--- src/rtl/rabbit_bus_pkg.sv ---
// Frame layout constants shared by the Rabbit bus writer and reader, plus the
// writer's FSM state encoding.
package rabbit_bus_pkg;

  // SCLK rising edges per frame; the reader wraps its edge counter at this value.
  localparam int RB_FRAME_BITS   = 184;
  // FTW-high field: frame positions 120..151, FTW[31] sent first at position 120.
  localparam int RB_FTW_HIGH_POS = 120;
  localparam int RB_FTW_HIGH_W   = 32;

  typedef enum logic [1:0] {
    RB_IDLE = 2'd0,
    RB_LOW  = 2'd1,
    RB_HIGH = 2'd2,
    RB_GAP  = 2'd3
  } rb_state_e;

endpackage

--- src/rtl/rabbit_frame_writer_sclk_tick_gen.sv ---
// Half-period tick generator for SCLK. Counts CLK_DIV cycles while enabled and
// pulses tick on the last one. The count is held at zero while disabled, so every
// enable starts a full half-period.
module sclk_tick_gen #(
  parameter int CLK_DIV = 4
) (
  input  logic clk,
  input  logic rst_n,
  input  logic en,
  output logic tick
);

  localparam int CW = $clog2(CLK_DIV + 1);
  localparam logic [CW-1:0] CNT_LAST = CW'(CLK_DIV - 1);

  logic [CW-1:0] cnt_q;
  logic [CW-1:0] cnt_d;

  // Next count: advance while enabled, restart after the terminal value or when disabled.
  always_comb begin
    cnt_d = '0;
    tick  = 1'b0;
    if (en) begin
      if (cnt_q == CNT_LAST) begin
        tick = 1'b1;
      end else begin
        cnt_d = cnt_q + 1'b1;
      end
    end
  end

  // Divider count register.
  always_ff @(posedge clk or negedge rst_n) begin
    if (!rst_n) begin
      cnt_q <= '0;
    end else begin
      cnt_q <= cnt_d;
    end
  end

endmodule

--- src/rtl/rabbit_frame_writer.sv ---
// Serialises one DDS programming frame onto the two-wire Rabbit bus.
// frame_data[0] is sent on SCLK rising edge 0. SDIO changes only while SCLK
// falls, so it is stable for CLK_DIV cycles on both sides of every rising edge.
//
// Handshake: a frame is accepted on a rising CLK_SYS edge where frame_valid and
// frame_ready are both high. frame_ready is high only in IDLE. frame_valid is
// ignored at all other times and is never queued. frame_data is sampled only on
// the accepting edge.
module rabbit_frame_writer
  import rabbit_bus_pkg::*;
#(
  parameter int FRAME_BITS = RB_FRAME_BITS,
  parameter int CLK_DIV    = 4,
  parameter int GAP_CYCLES = 8
) (
  input  logic                  CLK_SYS,
  input  logic                  RESET_N,
  input  logic [FRAME_BITS-1:0] frame_data,
  input  logic                  frame_valid,
  output logic                  frame_ready,
  output logic                  busy,
  output logic                  frame_done,
  output logic                  SCLK_PE3,
  output logic                  SDIO_PE5,
  output rb_state_e             state_dbg
);

  localparam int BW = $clog2(FRAME_BITS);
  localparam int GW = (GAP_CYCLES > 1) ? $clog2(GAP_CYCLES) : 1;
  localparam logic [BW-1:0] BIT_LAST = BW'(FRAME_BITS - 1);
  localparam logic [GW-1:0] GAP_LAST = GW'((GAP_CYCLES > 0) ? GAP_CYCLES - 1 : 0);

  rb_state_e             state_q, state_d;
  logic [FRAME_BITS-1:0] shreg_q, shreg_d;
  logic [BW-1:0]         bit_cnt_q, bit_cnt_d;
  logic [GW-1:0]         gap_cnt_q, gap_cnt_d;
  logic                  sclk_q, sclk_d;
  logic                  sdio_q, sdio_d;
  logic                  busy_q, busy_d;
  logic                  ready_q, ready_d;
  logic                  done_q, done_d;
  logic                  tick;
  logic                  tick_en;

  // The divider runs only while SCLK is being generated, so it restarts at zero for every frame.
  assign tick_en = (state_q == RB_LOW) || (state_q == RB_HIGH);

  sclk_tick_gen #(
    .CLK_DIV (CLK_DIV)
  ) u_tick (
    .clk   (CLK_SYS),
    .rst_n (RESET_N),
    .en    (tick_en),
    .tick  (tick)
  );

  // FSM next-state and registered-output logic.
  always_comb begin
    state_d   = state_q;
    shreg_d   = shreg_q;
    bit_cnt_d = bit_cnt_q;
    gap_cnt_d = gap_cnt_q;
    sclk_d    = sclk_q;
    sdio_d    = sdio_q;
    busy_d    = busy_q;
    ready_d   = ready_q;
    done_d    = 1'b0;
    case (state_q)
      RB_IDLE: begin
        if (frame_valid && ready_q) begin
          state_d   = RB_LOW;
          shreg_d   = frame_data;
          bit_cnt_d = '0;
          sclk_d    = 1'b0;
          sdio_d    = frame_data[0];
          busy_d    = 1'b1;
          ready_d   = 1'b0;
        end
      end
      RB_LOW: begin
        if (tick) begin
          state_d = RB_HIGH;
          sclk_d  = 1'b1;
        end
      end
      RB_HIGH: begin
        if (tick) begin
          sclk_d = 1'b0;
          if (bit_cnt_q == BIT_LAST) begin
            // The last falling edge ends the frame. Both data and shifter are cleared.
            sdio_d    = 1'b0;
            shreg_d   = '0;
            bit_cnt_d = '0;
            gap_cnt_d = '0;
            done_d    = 1'b1;
            if (GAP_CYCLES == 0) begin
              state_d = RB_IDLE;
              busy_d  = 1'b0;
              ready_d = 1'b1;
            end else begin
              state_d = RB_GAP;
            end
          end else begin
            // The falling edge presents the next bit.
            state_d   = RB_LOW;
            shreg_d   = shreg_q >> 1;
            sdio_d    = shreg_q[1];
            bit_cnt_d = bit_cnt_q + 1'b1;
          end
        end
      end
      RB_GAP: begin
        if (gap_cnt_q == GAP_LAST) begin
          state_d = RB_IDLE;
          busy_d  = 1'b0;
          ready_d = 1'b1;
        end else begin
          gap_cnt_d = gap_cnt_q + 1'b1;
        end
      end
      default: begin
        state_d = RB_IDLE;
      end
    endcase
  end

  // State and output registers. Reset forces SCLK low at once and drops any frame in flight.
  always_ff @(posedge CLK_SYS or negedge RESET_N) begin
    if (!RESET_N) begin
      state_q   <= RB_IDLE;
      shreg_q   <= '0;
      bit_cnt_q <= '0;
      gap_cnt_q <= '0;
      sclk_q    <= 1'b0;
      sdio_q    <= 1'b0;
      busy_q    <= 1'b0;
      ready_q   <= 1'b1;
      done_q    <= 1'b0;
    end else begin
      state_q   <= state_d;
      shreg_q   <= shreg_d;
      bit_cnt_q <= bit_cnt_d;
      gap_cnt_q <= gap_cnt_d;
      sclk_q    <= sclk_d;
      sdio_q    <= sdio_d;
      busy_q    <= busy_d;
      ready_q   <= ready_d;
      done_q    <= done_d;
    end
  end

  assign frame_ready = ready_q;
  assign busy        = busy_q;
  assign frame_done  = done_q;
  assign SCLK_PE3    = sclk_q;
  assign SDIO_PE5    = sdio_q;
  assign state_dbg   = state_q;

endmodule

--- config.mk ---
export PLATFORM = ihp-sg13g2
export DESIGN_NAME = rabbit_frame_writer
export DESIGN_NICKNAME = d
export VERILOG_FILES = /design/src/rtl/rabbit_bus_pkg.sv /design/src/rtl/rabbit_frame_writer_sclk_tick_gen.sv /design/src/rtl/rabbit_frame_writer.sv
export SDC_FILE = /design/constraint.sdc
export NUM_CORES = 1
export LEC_CHECK = 0
export ABC_AREA = 0
export BUFFER_PORTS_ARGS = -buffer_cell sg13g2_buf_1
export CORE_MARGIN = 24
export CORE_UTILIZATION = 25
export CTS_BUF_LIST = sg13g2_buf_4 sg13g2_buf_8 sg13g2_buf_16
export DETAILED_ROUTE_END_ITERATION = 10
export HOLD_SLACK_MARGIN = 0.02
export PLACE_DENSITY = 0.44
export SYNTH_ARGS = -nofsm -noshare
export SYNTH_HDL_FRONTEND = slang
export SYNTH_HIERARCHICAL = 1
export SYNTH_SLANG_ARGS = --single-unit
--- constraint.sdc ---
create_clock -name CLK_SYS -period 1.4 [get_ports CLK_SYS]
set_clock_uncertainty 0.1 [all_clocks]
set_input_delay 0.35 -clock CLK_SYS [delete_from_list [all_inputs] [get_ports CLK_SYS]]
set_output_delay 0.35 -clock CLK_SYS [all_outputs]
set_load 0.1 [all_outputs]
* Word level (Yosys, flattened, before mapping)
Index checks and enable logic that the tools add are counted.
** Operators by class
- Add/subtract/negate cells :: 3
- Eq/ne operators :: 12
- Mux-type cells :: 38
- Reductions and logical operators :: 12
** Operators by type and width (number)
- $mux W184 :: 2
- $pmux W184 S2 :: 1
- $mux W183 :: 1
- $mux W8 :: 3
- $pmux W8 S2 :: 1
- $mux W3 :: 5
- $mux W1 :: 14
- $reduce_and A4 Y1 :: 3
- $mux W2 :: 5
- $ne A2 B2 Y1 const B :: 5
- $add A8 B1 Y8 const B :: 1
- $eq A8 B8 Y1 const B :: 1
- $pmux W2 S4 :: 1
- $add A3 B1 Y3 const B :: 2
- $pmux W1 S2 :: 3
- $pmux W3 S2 :: 1
- $reduce_and A3 Y1 :: 2
- $reduce_bool A2 Y1 :: 3
- $eq A2 B2 Y1 const B :: 2
- $eq A3 B2 Y1 const B :: 1
- $eq A3 B3 Y1 const B :: 1
- $pmux W1 S3 :: 1
- $reduce_bool A3 Y1 :: 1
- $eq A2 B1 Y1 const B :: 1
- other kinds (4) :: 4
** Storage, ports and cells
- Bits in registers :: 205
- Bits of input ports :: 187
- Output and inout bits :: 7
- Logic and storage cells :: 75

* Logic depth before layout (Yosys ltp)
Gate-level depths: netlist (run 1).
- Depth in word-level cells :: 5
- Depth in mapped cells :: 12
- Gate-level depth less buffers :: 7

* By module
The synthesis (run 1) kept the hierarchy.
** Modules (own cells, without submodules)
- rabbit_frame_writer :: instances 1, cells each 920, area each 17122.7 µm², sequential area each 9846.7 µm²
- sclk_tick_gen :: instances 1, cells each 10, area each 221.4 µm², sequential area each 147.0 µm²

* Least setup slack after synthesis (run 1)
Ideal clock, no wire load.
- Path kind :: flip-flop to flip-flop
- Start :: register state_q[1], in the netlist state_dbg[1]
- End :: register shreg_q[0]
- Library setup time :: 0.122 ns
- Data arrival time :: 1.608 ns
- Data required time :: 1.178 ns
- Setup slack :: -0.430 ns
- Stages on the path, launching flop included :: 13
- Buffers on the path :: 5
- Clock period less this slack :: 1.830 ns
- Path through :: dfrbpq_1 > buf_8 > xor2_1 > inv_1 > nor3_2 > buf_8 > nand2_1 > nor2_1 > buf_2 > buf_8 > buf_8 > nand3_1 > nand2_1
** On the way
- Word-level cells in the longest chain between the ends :: 5
- Elaborated cells between the ends (all ways) :: 10
- Those cells by class :: eq/ne: 4; mux: 2; reduce/logical: 4
** RTL lines
- start: declaration :: RTL line rabbit_frame_writer.sv:33 : rb_state_e state_q, state_d;
- start signal: assignment :: RTL line rabbit_frame_writer.sv:140 : state_q <= state_d;
- $eq A2 B1 Y1 / $eq A2 B2 Y1 (equally long branches) :: RTL line rabbit_frame_writer.sv:46 : assign tick_en = (state_q == RB_LOW) || (state_q == RB_HIGH);
- $logic_or A1 B1 Y1 * :: RTL line rabbit_frame_writer.sv:46
- net tick_en :: RTL line rabbit_frame_writer.sv:43 : logic tick_en;
- $mux W1 * :: RTL line rabbit_frame_writer_sclk_tick_gen.sv:23 : if (en) begin
- net tick :: RTL line rabbit_frame_writer.sv:42 : logic tick;
- $ne A2 B2 Y1 (no source line) *
- $reduce_and A3 Y1 (no source line) *
- end signal: assignment :: RTL line rabbit_frame_writer.sv:141 : shreg_q <= shreg_d;
- end: declaration :: RTL line rabbit_frame_writer.sv:34 : logic [FRAME_BITS-1:0] shreg_q, shreg_d;
Mark *: on every way through the listed nets, which the timed path passes. The rest lies on a longest branch.
A chain may end at the register's enable or synchronous reset.

* Final worst setup path (run 1)
- Start :: register state_q[0], in the netlist state_dbg[0]
- End :: register shreg_q[39]
Same word-level chain as after synthesis.

==> qor.yml, run 1 <==
regArea_um2: 9997
grt_pass1_wl_um: 64250
synthesis.nets: 1117
vias: 8177
clock-sinks: 204
portBuffers: 193
root_buffer: "buf_8"
reg2regPathDepth: 10
r2r_slack_ns: 0.02
rr_startpoint: "state_dbg[0]"
rsz0062_at_grt: "yes"
r2r_end: "shreg_q[39]"
hold_violations: 0
track_usage: 0.05610
chipHeight_um: 311.4
min_to: "shreg_q[114]"
leakage_nw: 3057
fanout_violations: 0
dieArea_um2: 97000
synth.avg_cell_area_um2: 18.66
min_path_cells: 3
drive_above_1_share: 0.1599
antenna_cells: 0
place_hpwl_um: 33340
clk_pin_slew_ns: 0.03
p_total_mw: 12.32
period_share: 0.9842
gp_congestion: 0.5136
area_growth_pct: 30.70
grt_antenna_before_repair: 0
slowest_delay_ns: 0.18
synth-main-ff-cell: "dfrbpq_1"
drc_errors: 0
fin_hold_ws_ns: 0.1478
wl_per_cell_um: 32.65
synth_top_cell_by_area: "dfrbpq_1"
vias_per_cell: 6.285
maxSlewViolCount: 0
required_ns: 1.48
overflow: 0
cts.path.max_buffers: 3
hp-start: "frame_data[114]"
max_slew_margin: 0.9024
finalWirelength_um: 42480
synth_area_leaders: "dfrbpq_1 58%, a22oi_1 12%, nand3_1 9.8%"
h-tree-depth: 2
fp.dieW_um: 311.4
core_area_um2: 68610
rows: 69
max_slew.worst_pin.slew_ns: 0.2446
cts_tree: "done"
taps: 0
crit_slowest_cell: "dfrbpq_2"
criticalPathCategory: "register to register"
crit_path_max_fanout: 8
status: "finished, final reports clean"
powerDensity_nw_per_um2: 543.4
critical_path.cell_chain: "xor2_1 > inv_1 > nor3_2 > nand2_2 > nor2_2 > buf_8 > buf_16 > buf_8 > nand3_1 > nand2_1"
drt_iter0_drc: 316
max_freq_ghz: 0.7258
drtAntennaViolNets: 0
synth-seq-area-share: 0.5762
synth-warning-count: 4
grt_pass1_vias: 9067
worstPathArrival_ns: 1.46
cap_viol_max_count: 0
cts_made_buffers: 31
start_util: 0.2529
final_cell_mix: "263 x buf_1, 202 x dfrbpq_1, 187 x nand3_1, 187 x a22oi_1, 186 x nand2_1"
ys_ff_latch: 204
fin_nets: 1487
yosysTopAreaCellShare: 0.5762
fin_crit_ns: 1.378
netlist_instances: 930
ctsHoldBuffers: 0
hold_path_class: "primary input to register"
synth.distinct_cells: 29
worstSkewPairLatency_ns: 0.30
endpoint_kind: "register"
timing.critical_path.mode_cell: "buf_8"
pin_count: 194
final_area_um2: 22680
grt_max_degree: 9
drt_first_pass_iters: 4
nFillCells: 4423
dpl_cell_area_um2: 20150
syn_area_um2: 17350
startpoint_type: "register"
finalSetupViolCount: 0
layout_commonest_cell: "buf_1"
ir_worst_vdd_uv: 8966
multiInputGateArea_um2: 5808
[area by class of cell]
type / instances / area share
clock buffer: 33 / 0.06121
clock inverter: 1 / 0.0004800
inverter: 7 / 0.001680
multi-input combinational: 630 / 0.2561
timing repair buffer: 426 / 0.2397
sequential: 204 / 0.4408
[stage by stage]
stage | utilization | cells | setup WS [ns] | TNS (ns)
finish | 0.3306 | 1301 | 0.02213 | 0
floorplan | - | 930 | -0.1456 | -25.16
detailed placement | 0.2937 | 1255 | -0.09346 | -1.012
global placement | 0.2936 | 1254 | -0.03987 | -0.6518
global route | 0.3306 | 1301 | -0.1095 | -11.42
CTS | 0.3155 | 1291 | -0.03078 | -0.1014
[registers in the layout, summed over array words and instances, names as in the netlist]
register,flops
shreg_q,184
state_dbg,2
frame_done,1
frame_ready,1
SCLK_PE3,1
bit_cnt_q,8
busy,1
gap_cnt_q,3
u_tick/cnt_q,3
[timing repair]
item | 4_1_cts | 5_1_grt
setup endpoints to repair | 19 | 187
pin swaps | 15 | 107
setup buffers | 2 | 11
gates resized for setup | 13 | 75
[cells in the mapped netlist (all sizes together), types with 3 or more instances]
library cell    n
nand3         187
nor2b           3
a21oi          11
nand2         190
buf            89
nor2            9
nand4           4
or3             5
dfrbpq        204
o21ai          16
inv             7
a22oi         187
[how the worst max path moves through the flow]
stage          slack [ns]            to    startpoint
2_1_floorplan       -0.15  shreg_q[140]  state_dbg[1]
3_3_place_gp        -0.04   shreg_q[71]  bit_cnt_q[2]
3_5_place_dp        -0.09  shreg_q[140]  state_dbg[0]
4_1_cts             -0.03    shreg_q[5]  state_dbg[0]
5_1_grt             -0.11   shreg_q[75]  state_dbg[0]
6_report             0.02   shreg_q[39]  state_dbg[0]
[per-layer routing]
metal   vias up  wire length, µm  global-route usage
Metal5        -                0                   0
Metal4        0              515            0.001221
Metal3       76            19650             0.09459
Metal2     3790            22320              0.1322
Metal1     4311                -                   -
[critical path: cells and delay by family, from the launching register on]
kind	cells	cell delay (ns)
xor gates and xnor gates	1	0.12
buffers and inverters	4	0.38
DFF	1	0.18
and+or+nand+nor	5	0.47
[where the power goes]
group	switching [mW]	internal, mW	total (mW)
Combinational	0.158	0.110	0.268
Clock	1.77	3.16	4.93
Sequential	0	7.12	7.12
Total	1.93	10.4	12.3
[cells by family (layout without fill, tap and decap cells)]
group,after synthesis,count (layout),share of synthesized area
simple gates,410,410,0.1972
compound gates,217,217,0.1338
flops,204,204,0.5762
buf+inv,96,467,0.09028
xor+xnor,3,3,0.002511
Power figures use the tool's default switching activity.
==> run 2: changes to the inputs <==
--- a/config.mk
+++ b/config.mk
@@ -13,6 +13,7 @@
 export DETAILED_ROUTE_END_ITERATION = 10
 export HOLD_SLACK_MARGIN = 0.02
 export PLACE_DENSITY = 0.44
+export SETUP_SLACK_MARGIN = 0.2
 export SYNTH_ARGS = -nofsm -noshare
 export SYNTH_HDL_FRONTEND = slang
 export SYNTH_HIERARCHICAL = 1
==> qor.yml, run 2 (synthesized netlist as in run 1, its figures left out) <==
status: "complete, but fails checks"
violations: "negative setup slack"
fin_crit_ns: 1.513  # +0.1347 ns
pin_count: 194  # unchanged
ir_worst_vdd_uv: 14950  # +67%
startpoint: "state_dbg[1]"
drt_first_pass_iters: 4  # unchanged
finalSetupViolCount: 87  # +87
final_cell_mix: "286 x buf_1, 200 x dfrbpq_1, 187 x nand3_1, 187 x a22oi_1, 185 x nand2_1"
nFillCells: 4352  # -1.6%
grt_pass1_wl_um: 66520  # +3.5%
place_hpwl_um: 33940  # +1.8%
hold_path_class: "primary input to register"
cts.path.max_buffers: 3  # unchanged
required_ns: 1.49  # about the same
core_area_um2: 68610  # unchanged
maxSlewViolCount: 0  # unchanged
critPathCapture: "u_tick/cnt_q[1]"
gp_congestion: 0.5221  # +1.7%
drtAntennaViolNets: 0  # unchanged
r2r_slack_ns: -0.11  # -0.13 ns
track_usage: 0.05879  # +0.002693
startpoint_type: "register"
max_freq_ghz: 0.6611  # -8.9%
finalWirelength_um: 44620  # +5.0%
chipHeight_um: 311.4  # unchanged
vias_per_cell: 6.230  # -0.88%
antenna_cells: 0  # unchanged
area_growth_pct: 39.91
grt_max_degree: 9  # unchanged
layout_commonest_cell: "buf_1"
crit_path_max_fanout: 2  # -6
clock-sinks: 204  # unchanged
grt_pass1_vias: 9154  # +0.96%
fanout_violations: 0  # unchanged
rsz0062_at_grt: "yes"
ctsHoldBuffers: 0  # unchanged
portBuffers: 193  # unchanged
powerDensity_nw_per_um2: 508.8  # -6.4%
largest_reg_flops: 184  # unchanged
fin_nets: 1530  # +2.9%
max_slew.worst_pin.slew_ns: 0.2368  # -0.007877 ns
drc_errors: 0  # unchanged
rr_startpoint: "state_dbg[1]"
criticalPathCategory: "register to register"
grt_antenna_before_repair: 0  # unchanged
endpoint_kind: "register"
place_ws_ns: -0.08523  # +0.008229 ns
globalRoutemetal3Util: 0.09684  # +0.002250
clk_pin_slew_ns: 0.03  # about the same
top_usage_layer: "Metal2"
leakage_nw: 2992  # -2.1%
cts_made_buffers: 31  # unchanged
top_register: "shreg_q"
hold_violations: 0  # unchanged
max_slew_margin: 0.9056  # +0.003142
reg_top3: "shreg_q (184), bit_cnt_q (8)"
worstPathArrival_ns: 1.60  # +0.14 ns
root_buffer: "buf_8"
drt_iter0_drc: 367  # +16%
reg2regPathDepth: 16  # +6
overflow: 0  # unchanged
use_metal2: 0.1427  # +0.01051
cap_viol_max_count: 0  # unchanged
drive_above_1_share: 0.1778  # +0.01795
utilization: 0.3539  # +0.02330
worstSkewPairLatency_ns: 0.31  # about the same
rows: 69  # unchanged
start_util: 0.2529  # unchanged
h-tree-depth: 2  # unchanged
grtUsagemetal4: 0  # -0.001221
cts_tree: "done"
setup_slack_ns: -0.1126  # -0.1347 ns
dieArea_um2: 97000  # unchanged
r2r_end: "u_tick/cnt_q[1]"
wl_per_cell_um: 33.20  # +1.7%
period_share: 1.080  # +0.09621
vias: 8373  # +2.4%
taps: 0  # unchanged
fp.dieW_um: 311.4  # unchanged
run 2: changes by cell type in the layout (fill, tap and decap cells not counted), sizes merged:
cell,previous run,this run
buf,459,502
run 2: worst min-delay path by stage:
stage / depth (start not counted) / endpoint / slack (ns) / from
global placement: 2 / shreg_q[46] / 0.17 / shreg_q[47]
global route: 3 / shreg_q[13] / 0.09 / frame_data[13]
floorplan: 2 / shreg_q[182] / 0.17 / shreg_q[183]
detailed placement: 2 / shreg_q[158] / 0.17 / shreg_q[159]
finish: 3 / shreg_q[60] / 0.14 / frame_data[60]
CTS: 3 / shreg_q[60] / 0.1 / frame_data[60]
run 2: layout make-up:
cell class	instances	area [µm²]	share of cell area
timing repair buffer	469	6996	0.2882
clock buffer	33	1388	0.05717
inverter	7	41.73	0.001719
sequential	204	10000	0.4120
multi-input combinational	630	5839	0.2405
clock inverter	1	10.89	0.0004484
run 2: worst max-delay path, cell delays in order (launching register included):
cell and delay, ns:
dfrbpq_2 0.19, xor2_1 0.14, inv_2 0.06, buf_1 0.07, buf_1 0.07, buf_1 0.06, buf_1 0.06, buf_1 0.06
buf_1 0.06, buf_1 0.06, buf_1 0.07, buf_1 0.07, buf_1 0.06, buf_1 0.07, buf_1 0.06, buf_2 0.08
nor2_2 0.04
run 2: power breakdown:
part | internal, mW | switching (mW) | total (mW)
Combinational | 0.115 | 0.163 | 0.278
Clock | 3.16 | 1.79 | 4.95
Sequential | 7.12 | 0 | 7.12
Total | 10.4 | 1.95 | 12.4
run 2: timing repair:
action	CTS	global route
pin swaps	97	292
gates resized for setup	100	116
setup buffers	35	16
setup endpoints to repair	202	208
run 2: metal layers:
metal / up-vias / routed length (µm)
Metal1: 4393 / -
Metal2: 3921 / 23990
Metal3: 59 / 20270
Metal4: 0 / 357
Metal5: - / 0
run 2: metrics by stage:
stage / hold slack, ns / cell area [µm²] / TNS (ns) / instances / power [mW]
floorplan: 0.1651 / 17600 / -25.11 / 930 / 7.183
global placement: 0.1699 / 20130 / -2.503 / 1259 / 7.468
detailed placement: 0.1742 / 20130 / -4.357 / 1259 / 7.465
CTS: 0.09692 / 22750 / -0.08248 / 1328 / 12.46
global route: 0.09293 / 24280 / -19.73 / 1344 / 12.71
finish: 0.1360 / 24280 / -1.710 / 1344 / 12.35
==> run 3: changes to the inputs <==
--- a/config.mk
+++ b/config.mk
@@ -14,7 +14,9 @@
 export HOLD_SLACK_MARGIN = 0.02
 export PLACE_DENSITY = 0.44
 export SETUP_SLACK_MARGIN = 0.2
+export SLEW_MARGIN = 20
 export SYNTH_ARGS = -nofsm -noshare
 export SYNTH_HDL_FRONTEND = slang
 export SYNTH_HIERARCHICAL = 1
 export SYNTH_SLANG_ARGS = --single-unit
+export TNS_END_PERCENT = 5
==> qor.yml, run 3 (synthesized netlist as in run 1, its figures left out) <==
status: "complete, but fails checks"
violations: "negative setup slack"
antenna_cells: 0  # unchanged
required_ns: 1.49  # about the same
grt_antenna_before_repair: 0  # unchanged
finalSetupViolCount: 157  # +80%
taps: 0  # unchanged
wl_per_cell_um: 32.79  # -1.2%
worstPathArrival_ns: 1.65  # +0.05 ns
drive_above_1_share: 0.1626  # -0.01523
core_area_um2: 68610  # unchanged
vias: 8288  # -1.0%
gp_congestion: 0.5192  # -0.56%
setup_tns_ns: -5.115  # -3.404 ns
clk_pin_slew_ns: 0.03  # about the same
r2r_slack_ns: -0.17  # -0.05 ns
setup_slack_ns: -0.1667  # -0.05408 ns
r2r_end: "u_tick/cnt_q[1]"
track_usage: 0.05720  # -0.001589
min_path_cells: 3  # unchanged
cts_tree: "done"
finalWirelength_um: 42960  # -3.7%
h-tree-depth: 2  # unchanged
fin_crit_ns: 1.567  # +0.05408 ns
cts_made_buffers: 31  # unchanged
final_cell_mix: "270 x buf_1, 201 x dfrbpq_1, 188 x nand2_1"
chipHeight_um: 311.4  # unchanged
overflow: 0  # unchanged
max_slew.worst_pin.slew_ns: 0.2235  # -0.01331 ns
worstSkewPairLatency_ns: 0.31  # about the same
fin_nets: 1496  # -2.2%
max_slew_margin: 0.9109  # +0.005306
clock-sinks: 204  # unchanged
fp.dieW_um: 311.4  # unchanged
p_total_mw: 12.33  # -0.16%
crit_path_max_fanout: 2  # unchanged
start_util: 0.2529  # unchanged
portBuffers: 193  # unchanged
top_register: "shreg_q"
cap_viol_max_count: 0  # unchanged
maxSlewViolCount: 0  # unchanged
pin_count: 194  # unchanged
max_freq_ghz: 0.6383  # -3.5%
criticalPathCategory: "register to register"
place_hpwl_um: 33010  # -2.7%
rsz0062_at_grt: "yes"
hold_path_class: "primary input to register"
startpoint_type: "register"
ir_worst_vdd_uv: 9346  # -37%
vias_per_cell: 6.327  # +1.6%
fin_hold_ws_ns: 0.1377  # +0.001642 ns
drt_iter0_drc: 303  # -17%
dieArea_um2: 97000  # unchanged
reg_top3: "shreg_q (184), bit_cnt_q (8)"
drc_errors: 0  # unchanged
rows: 69  # unchanged
leakage_nw: 3036  # +1.5%
largest_reg_flops: 184  # unchanged
root_buffer: "buf_8"
final_cells: 1310  # -2.5%
min_to: "shreg_q[175]"
hold_violations: 0  # unchanged
layout_commonest_cell: "buf_1"
grt_max_degree: 9  # unchanged
endpoint_kind: "register"
area_growth_pct: 29.63
cts.path.max_buffers: 3  # unchanged
drtAntennaViolNets: 0  # unchanged
drt_first_pass_iters: 4  # unchanged
rr_startpoint: "state_dbg[0]"
reg2regPathDepth: 17  # +1
period_share: 1.119  # +0.03863
grt_pass1_wl_um: 65560  # -1.4%
powerDensity_nw_per_um2: 548.3  # +7.8%
dp_cells: 1252  # -0.56%
grt_pass1_vias: 9252  # +1.1%
ctsHoldBuffers: 0  # unchanged
fanout_violations: 0  # unchanged
hp-start: "frame_data[175]"
run 3: worst max-delay path by stage:
| stage | start | to | slack [ns] | cells after the start |
|---|---|---|---|---|
| final | state_dbg[0] | u_tick/cnt_q[1] | -0.17 | 17 |
| after global routing | state_dbg[0] | shreg_q[86] | -0.25 | 10 |
| after CTS | state_dbg[0] | shreg_q[8] | -0.08 | 10 |
| after detailed placement | state_dbg[0] | shreg_q[141] | -0.16 | 11 |
| after global placement | bit_cnt_q[4] | shreg_q[110] | -0.05 | 7 |
| after floorplan | state_dbg[1] | shreg_q[57] | -0.15 | 12 |
run 3: per-stage QoR:
step	setup slack [ns]	util	area [µm²]
global route	-0.2461	0.3279	22490
finish	-0.1667	0.3279	22490
floorplan	-0.1457	-	17530
global placement	-0.05207	0.2919	20030
CTS	-0.08285	0.3243	22250
detailed placement	-0.1611	0.2920	20030
run 3: worst max-delay path, stage by stage, from the launching register on:
cell and delay (ns):
dfrbpq_2 0.19, xor2_1 0.12, inv_1 0.07, buf_1 0.08
buf_1 0.06, buf_1 0.06, buf_1 0.06, buf_1 0.06
buf_1 0.06, buf_1 0.06, buf_1 0.06, buf_1 0.06
buf_1 0.07, buf_2 0.08, buf_1 0.07, buf_1 0.06
buf_2 0.08, nor2_1 0.05
run 3: cell type report:
| class | instances | area, µm² |
|---|---|---|
| Fill cell | 4510 | 46110 |
| Sequential cell | 204 | 9999 |
| Multi-Input combinational cell | 630 | 5819 |
| Timing Repair Buffer | 435 | 5236 |
| Clock buffer | 33 | 1388 |
| Inverter | 7 | 39.92 |
| Clock inverter | 1 | 10.89 |
run 3: power breakdown:
group	internal [mW]	switching, mW
logic	0.114	0.160
clock network	3.16	1.78
registers	7.12	0
total	10.4	1.94
run 3: timing repair:
action,in CTS,in global routing
resized for setup,67,29
endpoints found under the setup margin,205,209
pin swaps,270,65
setup buffers,23,1
run 3: layer usage:
metal / global-route usage / part of all wire / wire length, µm / up-vias
Metal4: 0 / 0.0058 / 249 / 2
Metal3: 0.09746 / 0.46 / 19970 / 69
Metal5: 0 / 0.00012 / 5 / -
Metal1: - / - / - / 4325
Metal2: 0.1348 / 0.53 / 22730 / 3892
